<file path="src/rtl/cpu6_bus_if.sv">
// CPU6 single-byte memory/I/O bus interface: setup / access (wait-stretched) / hold bus cycle.
// Optional access timeout is compiled in with `define CPU6_BUS_TIMEOUT_EN.
module cpu6_bus_if #(
  parameter int ADDR_W   = 16,
  parameter int DATA_W   = 8,
  parameter int MIN_WAIT = 1,
  parameter int TIMEOUT  = 255
) (
  input  logic              clock,
  input  logic              reset,
  input  logic              req_valid,
  input  logic              req_write,
  input  logic [ADDR_W-1:0] req_addr,
  input  logic [DATA_W-1:0] req_wdata,
  output logic              req_ready,
  output logic              rsp_valid,
  output logic [DATA_W-1:0] rsp_rdata,
  output logic              rsp_err,
  output logic [ADDR_W-1:0] mem_addr,
  output logic [DATA_W-1:0] mem_wdata,
  output logic              mem_oe,
  output logic              mem_rd,
  output logic              mem_wr,
  input  logic [DATA_W-1:0] mem_rdata,
  input  logic              mem_ready
);

  typedef enum logic [1:0] {
    IDLE   = 2'd0,
    SETUP  = 2'd1,
    ACCESS = 2'd2,
    HOLD   = 2'd3
  } state_t;

  // Counter must reach both MIN_WAIT-1 and TIMEOUT-1; beyond that it only saturates.
  localparam int CNT_TOP = (MIN_WAIT > TIMEOUT) ? MIN_WAIT : TIMEOUT;
  localparam int CNT_W   = $clog2(CNT_TOP + 1);
  localparam logic [CNT_W-1:0] CNT_SAT = {CNT_W{1'b1}};
`ifdef CPU6_BUS_TIMEOUT_EN
  localparam logic [CNT_W-1:0] TO_LAST = CNT_W'(TIMEOUT - 1);
`endif

  state_t            state_q, state_d;
  logic [CNT_W-1:0]  cnt_q, cnt_d;
  logic [CNT_W:0]    cnt_inc_s;
  logic              min_met_s;
  logic              write_q, write_d;
  logic [ADDR_W-1:0] addr_q, addr_d;
  logic [DATA_W-1:0] wdata_q, wdata_d;
  logic [DATA_W-1:0] rdata_q, rdata_d;
  logic              oe_q, oe_d;
  logic              rd_q, rd_d;
  logic              wr_q, wr_d;
  logic              rsp_valid_q, rsp_valid_d;
  logic              rsp_err_q, rsp_err_d;

  // cnt_q + 1 >= MIN_WAIT is the same as cnt_q >= MIN_WAIT-1 without an unsigned underflow
  assign cnt_inc_s = {1'b0, cnt_q} + {{CNT_W{1'b0}}, 1'b1};
  assign min_met_s = (cnt_inc_s >= (CNT_W + 1)'(MIN_WAIT));

  always_comb begin
    state_d     = state_q;
    cnt_d       = cnt_q;
    write_d     = write_q;
    addr_d      = addr_q;
    wdata_d     = wdata_q;
    rdata_d     = rdata_q;
    oe_d        = oe_q;
    rd_d        = 1'b0;
    wr_d        = 1'b0;
    rsp_valid_d = 1'b0;
    rsp_err_d   = 1'b0;
    case (state_q)
      IDLE: begin
        if (req_valid) begin
          state_d = SETUP;
          write_d = req_write;
          addr_d  = req_addr;
          wdata_d = req_wdata;
          oe_d    = req_write;
        end else begin
          state_d = IDLE;
        end
      end
      SETUP: begin
        state_d = ACCESS;
        cnt_d   = {CNT_W{1'b0}};
        rd_d    = ~write_q;
        wr_d    = write_q;
      end
      ACCESS: begin
        if (min_met_s && mem_ready) begin
          state_d     = HOLD;
          rsp_valid_d = 1'b1;
          if (!write_q) begin
            rdata_d = mem_rdata;
          end else begin
            rdata_d = rdata_q;
          end
`ifdef CPU6_BUS_TIMEOUT_EN
        end else if (cnt_q == TO_LAST) begin
          state_d     = HOLD;
          rsp_valid_d = 1'b1;
          rsp_err_d   = 1'b1;
`endif
        end else begin
          cnt_d = (cnt_q == CNT_SAT) ? cnt_q : cnt_inc_s[CNT_W-1:0];
          rd_d  = ~write_q;
          wr_d  = write_q;
        end
      end
      HOLD: begin
        state_d = IDLE;
        oe_d    = 1'b0;
      end
      default: begin
        state_d = IDLE;
        oe_d    = 1'b0;
      end
    endcase
  end

  // Reset kills strobes and the write drive immediately, without waiting for a clock.
  always_ff @(posedge clock or negedge reset) begin
    if (!reset) begin
      state_q     <= IDLE;
      cnt_q       <= {CNT_W{1'b0}};
      write_q     <= 1'b0;
      addr_q      <= {ADDR_W{1'b0}};
      wdata_q     <= {DATA_W{1'b0}};
      rdata_q     <= {DATA_W{1'b0}};
      oe_q        <= 1'b0;
      rd_q        <= 1'b0;
      wr_q        <= 1'b0;
      rsp_valid_q <= 1'b0;
      rsp_err_q   <= 1'b0;
    end else begin
      state_q     <= state_d;
      cnt_q       <= cnt_d;
      write_q     <= write_d;
      addr_q      <= addr_d;
      wdata_q     <= wdata_d;
      rdata_q     <= rdata_d;
      oe_q        <= oe_d;
      rd_q        <= rd_d;
      wr_q        <= wr_d;
      rsp_valid_q <= rsp_valid_d;
      rsp_err_q   <= rsp_err_d;
    end
  end

  assign req_ready = (state_q == IDLE);
  assign rsp_valid = rsp_valid_q;
  assign rsp_rdata = rdata_q;
  assign rsp_err   = rsp_err_q;
  assign mem_addr  = addr_q;
  assign mem_wdata = wdata_q;
  assign mem_oe    = oe_q;
  assign mem_rd    = rd_q;
  assign mem_wr    = wr_q;

endmodule

</file>
<file path="config.mk">
export PLATFORM = ihp-sg13g2
export DESIGN_NAME = cpu6_bus_if
export DESIGN_NICKNAME = d
export VERILOG_FILES = /design/src/rtl/cpu6_bus_if.sv
export SDC_FILE = /design/constraint.sdc
export NUM_CORES = 1
export LEC_CHECK = 0
export BUFFER_PORTS_ARGS = -buffer_cell sg13g2_buf_2
export CORE_MARGIN = 24
export CORE_UTILIZATION = 46
export DETAILED_ROUTE_END_ITERATION = 8
export PLACE_DENSITY = 0.8
export REMOVE_ABC_BUFFERS = 1
export SLEW_MARGIN = 20
export SYNTH_ARGS = -nofsm -noshare
export SYNTH_HDL_FRONTEND = slang
export SYNTH_SLANG_ARGS = --single-unit
</file>
<file path="constraint.sdc">
create_clock -name clock -period 1.24 [get_ports clock]
set_input_delay 0.124 -clock clock [delete_from_list [all_inputs] [get_ports clock]]
set_output_delay 0.124 -clock clock [all_outputs]
set_load 0.02 [all_outputs]
</file>
-- Yosys cells after proc, flatten, opt, wreduce, memory -nomap -nowiden
Index checks and enable logic that the tools add are counted.
- output and inout bits: 38
- word-level logic and storage cells: 43
- bits of input ports: 37
- register bits after elaboration: 47
- add/sub/neg operators: 1
- bitwise operators: 1
- multiplexer cells: 14
- magnitude comparators: 1
- reduce and logical (&&, ||, !) cells: 8
- equality and inequality tests: 8
- operators with widths (kind ; number):
    $mux W8 ; 2
    $pmux W8 S2 ; 1
    $add A8 B1 Y9 const B ; 1
    $ge A9 B1 Y1 const B ; 1
    $eq A8 B8 Y1 const B ; 1
    $ne A2 B2 Y1 const B ; 4
    $pmux W2 S4 ; 1
    $mux W1 ; 6
    $pmux W1 S2 ; 3
    $reduce_and A3 Y1 ; 2
    $eq A2 B2 Y1 const B ; 2
    $reduce_and A2 Y1 ; 2
    $reduce_bool A2 Y1 ; 2
    $eq A2 B1 Y1 const B ; 1
    $logic_not A2 Y1 ; 1
    $mux W2 ; 1
    $logic_and A1 B1 Y1 ; 1
    $not A1 Y1 ; 1

-- Depth between registers and ports, before layout
Gate-level depths: netlist of the first run.
- depth in word-level cells: 5
- gate-level depth with buffers: 4
- depth with buffers taken out: 3

-- Worst setup path after synthesis of the first run
OpenSTA, ideal clock, no wires.
- path kind: register to register
- start point: register state_q[0]
- end point: register rdata_q[0] (netlist: rsp_rdata[0])
- stages on the path, launching flop included: 4
- path slack: 0.340 ns
- required time: 1.118 ns
- clock period less this slack: 0.900 ns
- arrival: 0.777 ns
- path buffers: 0
- setup time: 0.122 ns
- cell sequence: dfrbpq_1 nand2b_2 nor3_2 mux2_1
- longest elaborated chain between the ends: 2
- RTL lines (what ; RTL line ; source):
    start, declared ; 43 ; state_t state_q, state_d;
    start signal, assigned ; 138 ; state_q <= state_d;
    $eq A2 B2 Y1 ; 73 ; case (state_q)
    $reduce_and A3 Y1 (no source line) ; n/a ;
    end signal, assigned ; 131 ; rdata_q <= {DATA_W{1'b0}};
    end signal, assigned ; 143 ; rdata_q <= rdata_d;
    end, declared ; 50 ; logic [DATA_W-1:0] rdata_q, rdata_d;
Every way passes these cells.
A chain may end at the register's enable or synchronous reset.

-- Final worst setup path of the first run
- start point: register state_q[0]
- end point: register rdata_q[5] (netlist: rsp_rdata[5])
The elaborated chain is that of the path after synthesis.

==> summary.md, run 1 <==
| Metric | Value |
|---|---|
| Slowest CP cell | `nor3_2` |
| First-pass GRT wire length | `8680 um` |
| NumNets Final | `224` |
| Clock tree buffer depth | `2` |
| DR vias | `986` |
| Die area | `15600 um2` |
| Setup repair after global routing missed its margin | `no` |
| Final wirelength | `5900 um` |
| Die Y | `125 um` |
| H-tree Lvls | `3` |
| Reg area | `1910 um2` |
| Post-route minimum period | `1.02 ns` |
| Grt ovf | `0` |
| # setup viols final | `0` |
| Io pins | `75` |
| Yosys top cell area share | `0.700` |
| Setup crit start kind | `register` |
| Worst setup path class | `register to register` |
| Top layer in use | `Metal4` |
| Number of global-route vias before repair | `1119` |
| Drt first pass iters | `4` |
| Hold Path Class | `input pin to register` |
| Area leader, netlist | `dfrbpq_1` |
| Critical path's top delay family | `simple AND/OR/NAND/NOR gates` |
| Num rows | `19` |
| Pin count of the biggest net entering global routing | `9` |
| WL per Instance | `31.7 um` |
| Buffers on Ports | `73` |
| FILL cells | `271` |
| Worst-path clk slew | `0.04 ns` |
| ANT nets after route | `0` |
| CTS tree | `done` |
| Period utilisation layout | `0.820` |
| Metal4 wire len | `44 um` |
| CTS buffer count | `9` |
| Slew @ Worst Pin | `0.342 ns` |
| Slew margin rel. | `0.863` |
| Sequential area share after synthesis | `0.700` |
| Worst skew pair latency | `0.21 ns` |
| WP buf/inv | `0` |
| Gr usage total | `0.0534` |
| DR vias/cell | `5.30` |
| Synth Cell Area | `2730 um2` |
| Synth warn | `1` |
| Clock sinks | `39` |
| Crit-path max FO | `8` |
| CP required | `1.33 ns` |
| Critical Path AT | `1.11 ns` |
| Design area | `3590 um2` |
| Setup bufs post-CTS | `0` |
| P per Cell Area | `1340 nW/um2` |
| Footprint of the multi-input gates | `766 um2` |
| Synth Area per Inst | `28.7 um2` |
| #FFs+latches synth | `39` |
| Total design power | `0.00482 W` |
| Fraction of layout cells with a size suffix above 1 | `0.478` |
| Max-Cap Viols | `0` |
| Initial Util | `0.495` |
| Status | `finished, final reports clean` |
| Total of cells resized after clock tree synthesis | `0` |
| Post-CTS Hold Buffers | `0` |
| Root buf cell | `buf_4` |
| Hold path cells | `2` |
| Antenna violations before repair | `0` |
| Depth of the worst register-to-register path | `3` |
| Initial DRC count | `44` |
| Drc violations | `0` |
| Yosys cell types | `18` |
| Cells along the critical path | `nand2b_2 > nor3_2 > mux2_1` |
| Wire length on Metal2 | `3630 um` |
| Peak supply drop | `7930 uV` |
| Fin util | `0.651` |
| DP HPWL | `5030 um` |
| Crit. End Element | `register` |
| Core ar. | `5520 um2` |
| Slew Viols, Final | `0` |
| Post-placement cell area | `3450 um2` |
| Routability Congestion | `0.557` |
| Max-fanout violation count | `0` |
| Final hold viol count | `0` |
| Max frequency | `0.984 GHz` |
| Static leakage | `144 nW` |
| Crit-path max cell delay | `0.29 ns` |
| Layout Skew | `0.00347 ns` |
| CP Depth | `3` |
| Diodes inserted | `0` |
| Cells after synthesis | `95` |
| Layout area overhead | `31.4%` |
| # Taps | `0` |
| TNS Setup | `0 ns` |
| Top cells by area, synth | `dfrbpq_1 70%, mux2_1 22%, buf_4 1.1%` |
| Die Wd | `125 um` |
| Metal3 wire len | `2230 um` |
-- cells by family (layout without fill, tap and decap cells) --
group | count (synthesis) | in the layout | synth area share
buffers and inverters | 5 | 96 | 0.0173
AND/OR/NAND/NOR | 13 | 13 | 0.0472
AO/OA/AOI/OAI | 4 | 4 | 0.0139
multiplexers | 33 | 33 | 0.219
flip-flops | 39 | 39 | 0.700
other | 1 | 1 | 0.00266
-- state kept, by name, indices dropped and copies added (netlist names), 2 cells and up --
signal / flops
mem_addr: 16
mem_wdata: 8
rsp_rdata: 8
state_q: 2
-- path summary, 6_finish.rpt --
kind                       slack [ns]           end         start
max reg2reg                      0.22  rsp_rdata[5]    state_q[0]
max in group asynchronous        0.67  mem_addr[15]         reset
min reg2reg                      0.31        mem_rd       write_q
min in group asynchronous        0.14   mem_addr[0]         reset
max                              0.22  rsp_rdata[5]    state_q[0]
min                               0.1  rsp_rdata[6]  mem_rdata[6]
-- final cells by class --
class / instances / area share
flip-flops and latches: 39 / 0.532
tie cells: 1 / 0.00202
inverters: 2 / 0.00303
clock buffers: 9 / 0.0364
repair buffers: 84 / 0.211
clock inverters: 1 / 0.00152
multi-input cells: 50 / 0.213
-- through the flow --
| stage | setup slack [ns] | hold WS (ns) | cells |
|---|---|---|---|
| detailed placement | 0.230 | 0.298 | 176 |
| finish | 0.223 | 0.0988 | 186 |
| CTS | 0.224 | 0.0937 | 186 |
| global placement | 0.293 | 0.285 | 176 |
| floorplan | 0.235 | 0.221 | 92 |
| global route | 0.143 | 0.0774 | 186 |
-- worst reg2reg max path, stage delays in order (launching register included) --
cell      delay, ns
dfrbpq_1       0.22
nand2b_2       0.15
nor3_2         0.29
mux2_1         0.24
-- power breakdown --
group          internal, W  total (W)  switching (W)
Combinational     0.000778    0.00153       0.000750
Clock             0.000268   0.000522       0.000254
Sequential         0.00255    0.00277       0.000218
-- synthesized netlist by cell type (all sizes together) --
cell type,number
dfrbpq,39
mux2,33
buf,3
nand2,3
nand2b,3
and2,2
inv,2
nor2,2
nor2b,2
o21ai,2
a21oi,1
a22oi,1
nor3,1
tielo,1
-- routing by layer --
metal,global-route usage,vias up
Metal1,-,540
Metal2,0.153,440
Metal3,0.0702,6
Metal4,0,0
Metal5,0,-
-- placed cells by master, fill, tap and decap left out --
cell type,n
inv_1,3
buf_2,74
nand2_2,1
buf_1,8
nor2b_1,2
a21oi_1,1
nor3_2,1
mux2_1,33
buf_4,11
nand2_1,2
nand2b_1,2
tielo,1
nand2b_2,1
nor2_1,1
a22oi_1,1
dfrbpq_1,39
o21ai_1,2
and2_1,2
nor2_2,1
(Power assumes the default switching activity.)
==> inputs of run 2 (changes only) <==
clock period = 1 ns   (was 1.24 ns; I/O delays follow)
==> run 2 against run 1 <==
Effect of this change: clock skew barely moved; wire length rose by 3.2%; critical path depth rose by 1; critical path type unchanged; highest routed layer unchanged.
==> summary.md, run 2 (synthesis results as in run 1) <==
| Metric | Value |
|---|---|
| Status | `finished, final reports clean` |
| Setup bufs post-CTS | `0` |
| Most common cell after layout, fill and taps aside | `buf_2` |
| Routability Congestion | `0.561` |
| Slew @ Worst Pin | `0.213 ns` |
| Crit-path max cell delay | `0.22 ns` |
| Post-CTS Hold Buffers | `0` |
| Crit. End Element | `register` |
| P per Cell Area | `1670 nW/um2` |
| CP required | `1.10 ns` |
| CTS tree | `done` |
| DR vias/cell | `5.51` |
| Clk network pwr share | `0.109` |
| FILL cells | `272` |
| Worst setup path class | `register to register` |
| Slew Viols, Final | `0` |
| # setup viols final | `0` |
| Crit-path max FO | `8` |
| Critical Path AT | `1.01 ns` |
| Slew margin rel. | `0.915` |
| Static leakage | `143 nW` |
| Wire length on Metal2 | `3710 um` |
| Buffers on Ports | `73` |
| Initial Util | `0.495` |
| Num rows | `19` |
| Pin count of the biggest net entering global routing | `9` |
| Setup repair after global routing missed its margin | `no` |
| Die Wd | `125 um` |
| Cells along the critical path | `nand2b_2 > nor3_2 > buf_2 > mux2_1` |
| Design area | `3620 um2` |
| Metal3 wire len | `2360 um` |
| Period utilisation layout | `0.910` |
| # Taps | `0` |
| Number of global-route vias before repair | `1162` |
| Post-route minimum period | `0.910 ns` |
| Setup crit start kind | `register` |
| Peak supply drop | `5900 uV` |
| Worst skew pair latency | `0.22 ns` |
| Busiest grt layer | `Metal2` |
| Drt first pass iters | `4` |
| Layout Skew | `0.00390 ns` |
| Max frequency | `1.10 GHz` |
| Antenna violations before repair | `0` |
| Gr usage total | `0.0531` |
| Metal4 wire len | `18 um` |
| Initial DRC count | `55` |
| Final wirelength | `6090 um` |
| WL per Instance | `32.4 um` |
| H-tree Lvls | `3` |
| Clock tree buffer depth | `2` |
| WP buf/inv | `1` |
| Fraction of layout cells with a size suffix above 1 | `0.484` |
| Layout area overhead | `32.4%` |
| Post-placement cell area | `3450 um2` |
| Clock sinks | `39` |
| Final hold viol count | `0` |
| Max-Cap Viols | `0` |
| Metal3 Track Usage GR | `0.0756` |
| Grt ovf | `0` |
| Critical path's top delay family | `simple AND/OR/NAND/NOR gates` |
| ANT nets after route | `0` |
| CTS buffer count | `9` |
| Max reg flops | `16` |
| Core ar. | `5520 um2` |
| Total of cells resized after clock tree synthesis | `0` |
| Commonest non-fill, non-tap cells in the layout | `76 x buf_2, 39 x dfrbpq_1, 33 x mux2_1, 10 x buf_4, 8 x buf_1` |
| Seq pwr share | `0.569` |
| Drc violations | `0` |
| Diodes inserted | `0` |
| Die area | `15600 um2` |
| Comb pwr share | `0.323` |
| Die Y | `125 um` |
| First-pass GRT wire length | `8660 um` |
| Net Switching | `0.00155 W` |
| Max-fanout violation count | `0` |
| DR vias | `1035` |
| Hold Path Class | `input pin to register` |
| Int Power | `0.00450 W` |
| DP HPWL | `5060 um` |
| Total design power | `0.00604 W` |
| Root buf cell | `buf_4` |
| Switching share of power | `0.256` |
| TNS Setup | `0 ns` |
| NumNets Final | `226` |
| Io pins | `75` |
| Slowest CP cell | `dfrbpq_1` |
| Metal2 Usage GRT | `0.145` |
| Metal4 GRT Util | `0` |
| Worst-path clk slew | `0.04 ns` |
## run 2: final timing paths
path / from / endpoint / slack [ns] / cells past startpoint
min: req_wdata[6] / mem_wdata[6] / 0.07 / 2
max reg2reg: state_q[0] / rsp_rdata[2] / 0.09 / 4
max: state_q[0] / rsp_rdata[2] / 0.09 / 4
min reg2reg: write_q / mem_rd / 0.29 / 1
min in group asynchronous: reset / mem_wdata[0] / 0.11 / 1
max in group asynchronous: reset / rsp_rdata[0] / 0.60 / 2
## run 2: stage by stage
step           std cells  setup slack, ns  hold slack [ns]   util
3_3_place_gp         175            0.112            0.278  0.625
5_1_grt              188           0.0435           0.0558  0.656
3_5_place_dp         175           0.0570            0.279  0.625
6_report             188           0.0903           0.0707  0.656
2_1_floorplan         92         -0.00522            0.197      -
4_1_cts              185           0.0401           0.0638  0.650
## run 2: metal layers
metal,vias to the layer above,share of wire
Metal5,-,0
Metal4,0,0.0030
Metal3,7,0.39
Metal2,481,0.61
Metal1,547,-
## run 2: area by class of cell
class	count	area [um2]	share of cell area
clock buffers	9	131	0.0361
clock inverters	1	5.44	0.00151
inverters	2	10.9	0.00301
multi-input cells	50	766	0.212
flip-flops and latches	39	1910	0.528
tie cells	1	7.26	0.00201
repair buffers	86	786	0.217
## run 2: power by group through the flow
stage | logic [W] | clock network, W | registers, W
floorplan | 0.000715 | 0 | 0.00381
global placement | 0.00191 | 0 | 0.00343
detailed placement | 0.00195 | 0 | 0.00346
CTS | 0.00196 | 0.000674 | 0.00344
global route | 0.00209 | 0.000724 | 0.00350
finish | 0.00195 | 0.000656 | 0.00344
==> inputs of run 3 (changes only) <==
CELL_PAD_IN_SITES_DETAIL_PLACEMENT = 0   (was unset)
CELL_PAD_IN_SITES_GLOBAL_PLACEMENT = 1   (was unset)
CORE_UTILIZATION = 37   (was 46)
PLACE_DENSITY = unset   (was 0.8)
PLACE_DENSITY_LB_ADDON = 0.1   (was unset)
TNS_END_PERCENT = 1   (was unset)
==> run 3 against run 2 <==
Effect of this change: register-to-register slack barely moved; critical endpoint is now rsp_rdata[4]; first-iteration DRC count fell by 1.8%; maximum frequency fell by 0.90%; die area rose by 15%; wire length rose by 0.90%; highest routed layer unchanged; power fell by 0.64%; sequential share of layout area rose by 0.13 points; combinational power fell by 3%; critical path depth did not move; global-route usage fell by 0.38 points.
==> summary.md, run 3 (synthesis results as in run 1) <==
| Metric | Value |
|---|---|
| Io pins | `75` |
| Die Y | `134 um` |
| TNS Setup | `0 ns` |
| Max reg flops | `16` |
| Metal3 wire len | `2750 um` |
| WL per Instance | `32.5 um` |
| Initial DRC count | `54` |
| FF-to-FF Start | `state_q[0]` |
| Crit. End Element | `register` |
| Worst skew pair latency | `0.23 ns` |
| Number of global-route vias before repair | `1126` |
| Core ar. | `7110 um2` |
| CTS tree | `done` |
| Grt ovf | `0` |
| # Taps | `0` |
| NumNets Final | `227` |
| DR vias | `1015` |
| Hold path start | `mem_rdata[6]` |
| Setup repair after global routing missed its margin | `no` |
| DP Cell Count | `176` |
| Setup bufs post-CTS | `0` |
| Metal4 wire len | `7 um` |
| DP HPWL | `5060 um` |
| Reg area | `1910 um2` |
| # setup viols final | `0` |
| CP required | `1.11 ns` |
| Post-CTS Hold Buffers | `0` |
| Clock sinks | `39` |
| Wire length on Metal2 | `3390 um` |
| Slew @ Worst Pin | `0.225 ns` |
| ANT nets after route | `0` |
| Critical Path AT | `1.03 ns` |
| Fin util | `0.508` |
| Antenna violations before repair | `0` |
| Design area | `3610 um2` |
| Num rows | `22` |
| Max-fanout violation count | `0` |
| Crit-path max FO | `8` |
| Most common cell after layout, fill and taps aside | `buf_2` |
| Fin cells | `189` |
| Commonest non-fill, non-tap cells in the layout | `76 x buf_2, 39 x dfrbpq_1, 33 x mux2_1, 10 x buf_4, 10 x buf_1` |
| Layout area overhead | `32.1%` |
| Footprint of the multi-input gates | `766 um2` |
| Worst setup path class | `register to register` |
| Status | `finished, final reports clean` |
| Final hold viol count | `0` |
| Post-placement cell area | `3450 um2` |
| DR vias/cell | `5.37` |
| Slew margin rel. | `0.910` |
| Slew Viols, Final | `0` |
| Total design power | `0.00600 W` |
| Max frequency | `1.09 GHz` |
| Post-route minimum period | `0.918 ns` |
| Die Wd | `134 um` |
| Layout Skew | `0.00284 ns` |
| Worst-path clk slew | `0.04 ns` |
| Root buf cell | `buf_4` |
| Final wirelength | `6140 um` |
| Initial Util | `0.384` |
| Peak supply drop | `9810 uV` |
| Drt first pass iters | `4` |
| P per Cell Area | `1660 nW/um2` |
| CTS buffer count | `9` |
| FILL cells | `409` |
| H-tree Lvls | `3` |
| Period utilisation layout | `0.918` |
| Pin count of the biggest net entering global routing | `9` |
| Setup crit start | `state_q[0]` |
| Diodes inserted | `0` |
| First-pass GRT wire length | `8860 um` |
| Gr usage total | `0.0492` |
| Clock tree buffer depth | `2` |
| Max-Cap Viols | `0` |
| Static leakage | `241 nW` |
| Buffers on Ports | `73` |
| Hold Path Class | `input pin to register` |
| Setup crit start kind | `register` |
| Die area | `17900 um2` |
| Drc violations | `0` |
| Routability Congestion | `0.530` |
| Fraction of layout cells with a size suffix above 1 | `0.476` |
| Total of cells resized after clock tree synthesis | `0` |
-- run 3: worst paths after layout --
kind | endpoint | cells past startpoint | slack (ns)
hold / removal | rsp_rdata[6] | 2 | 0.06
min in group asynchronous | rsp_rdata[4] | 1 | 0.12
setup reg to reg | rsp_rdata[4] | 4 | 0.08
hold reg to reg | mem_rd | 1 | 0.29
setup / recovery | rsp_rdata[4] | 4 | 0.08
max in group asynchronous | mem_wdata[5] | 2 | 0.59
-- run 3: where the power goes --
| part | switching [W] | total, W | internal, W |
|---|---|---|---|
| logic | 0.000928 | 0.00190 | 0.000972 |
| registers | 0.000264 | 0.00343 | 0.00317 |
| clock network | 0.000339 | 0.000672 | 0.000332 |
| total | 0.00153 | 0.00600 | 0.00447 |
-- run 3: critical path, stage by stage (launching register included) --
cell and delay [ns]:
dfrbpq_1 0.22, nand2b_2 0.16, nor3_2 0.08, buf_2 0.16
mux2_1 0.19
-- run 3: stage by stage --
step | hold slack, ns | setup WS (ns)
2_1_floorplan | 0.197 | -0.00522
3_3_place_gp | 0.275 | 0.124
3_5_place_dp | 0.286 | 0.0637
4_1_cts | 0.0510 | 0.0512
5_1_grt | 0.0362 | 0.0259
6_report | 0.0588 | 0.0821
-- run 3: final cells by class --
class                   count  area share
flip-flops and latches     39       0.530
repair buffers             87       0.215
multi-input cells          50       0.212
clock buffers               9      0.0362
inverters                   2     0.00302
tie cells                   1     0.00201
clock inverters             1     0.00151
-- run 3: layer usage --
metal   GRT usage  part of all wire  vias up
Metal5          0                 0        -
Metal4          0            0.0011        0
Metal3     0.0788              0.45        5
Metal2      0.123              0.55      458
Metal1          -                 -      552
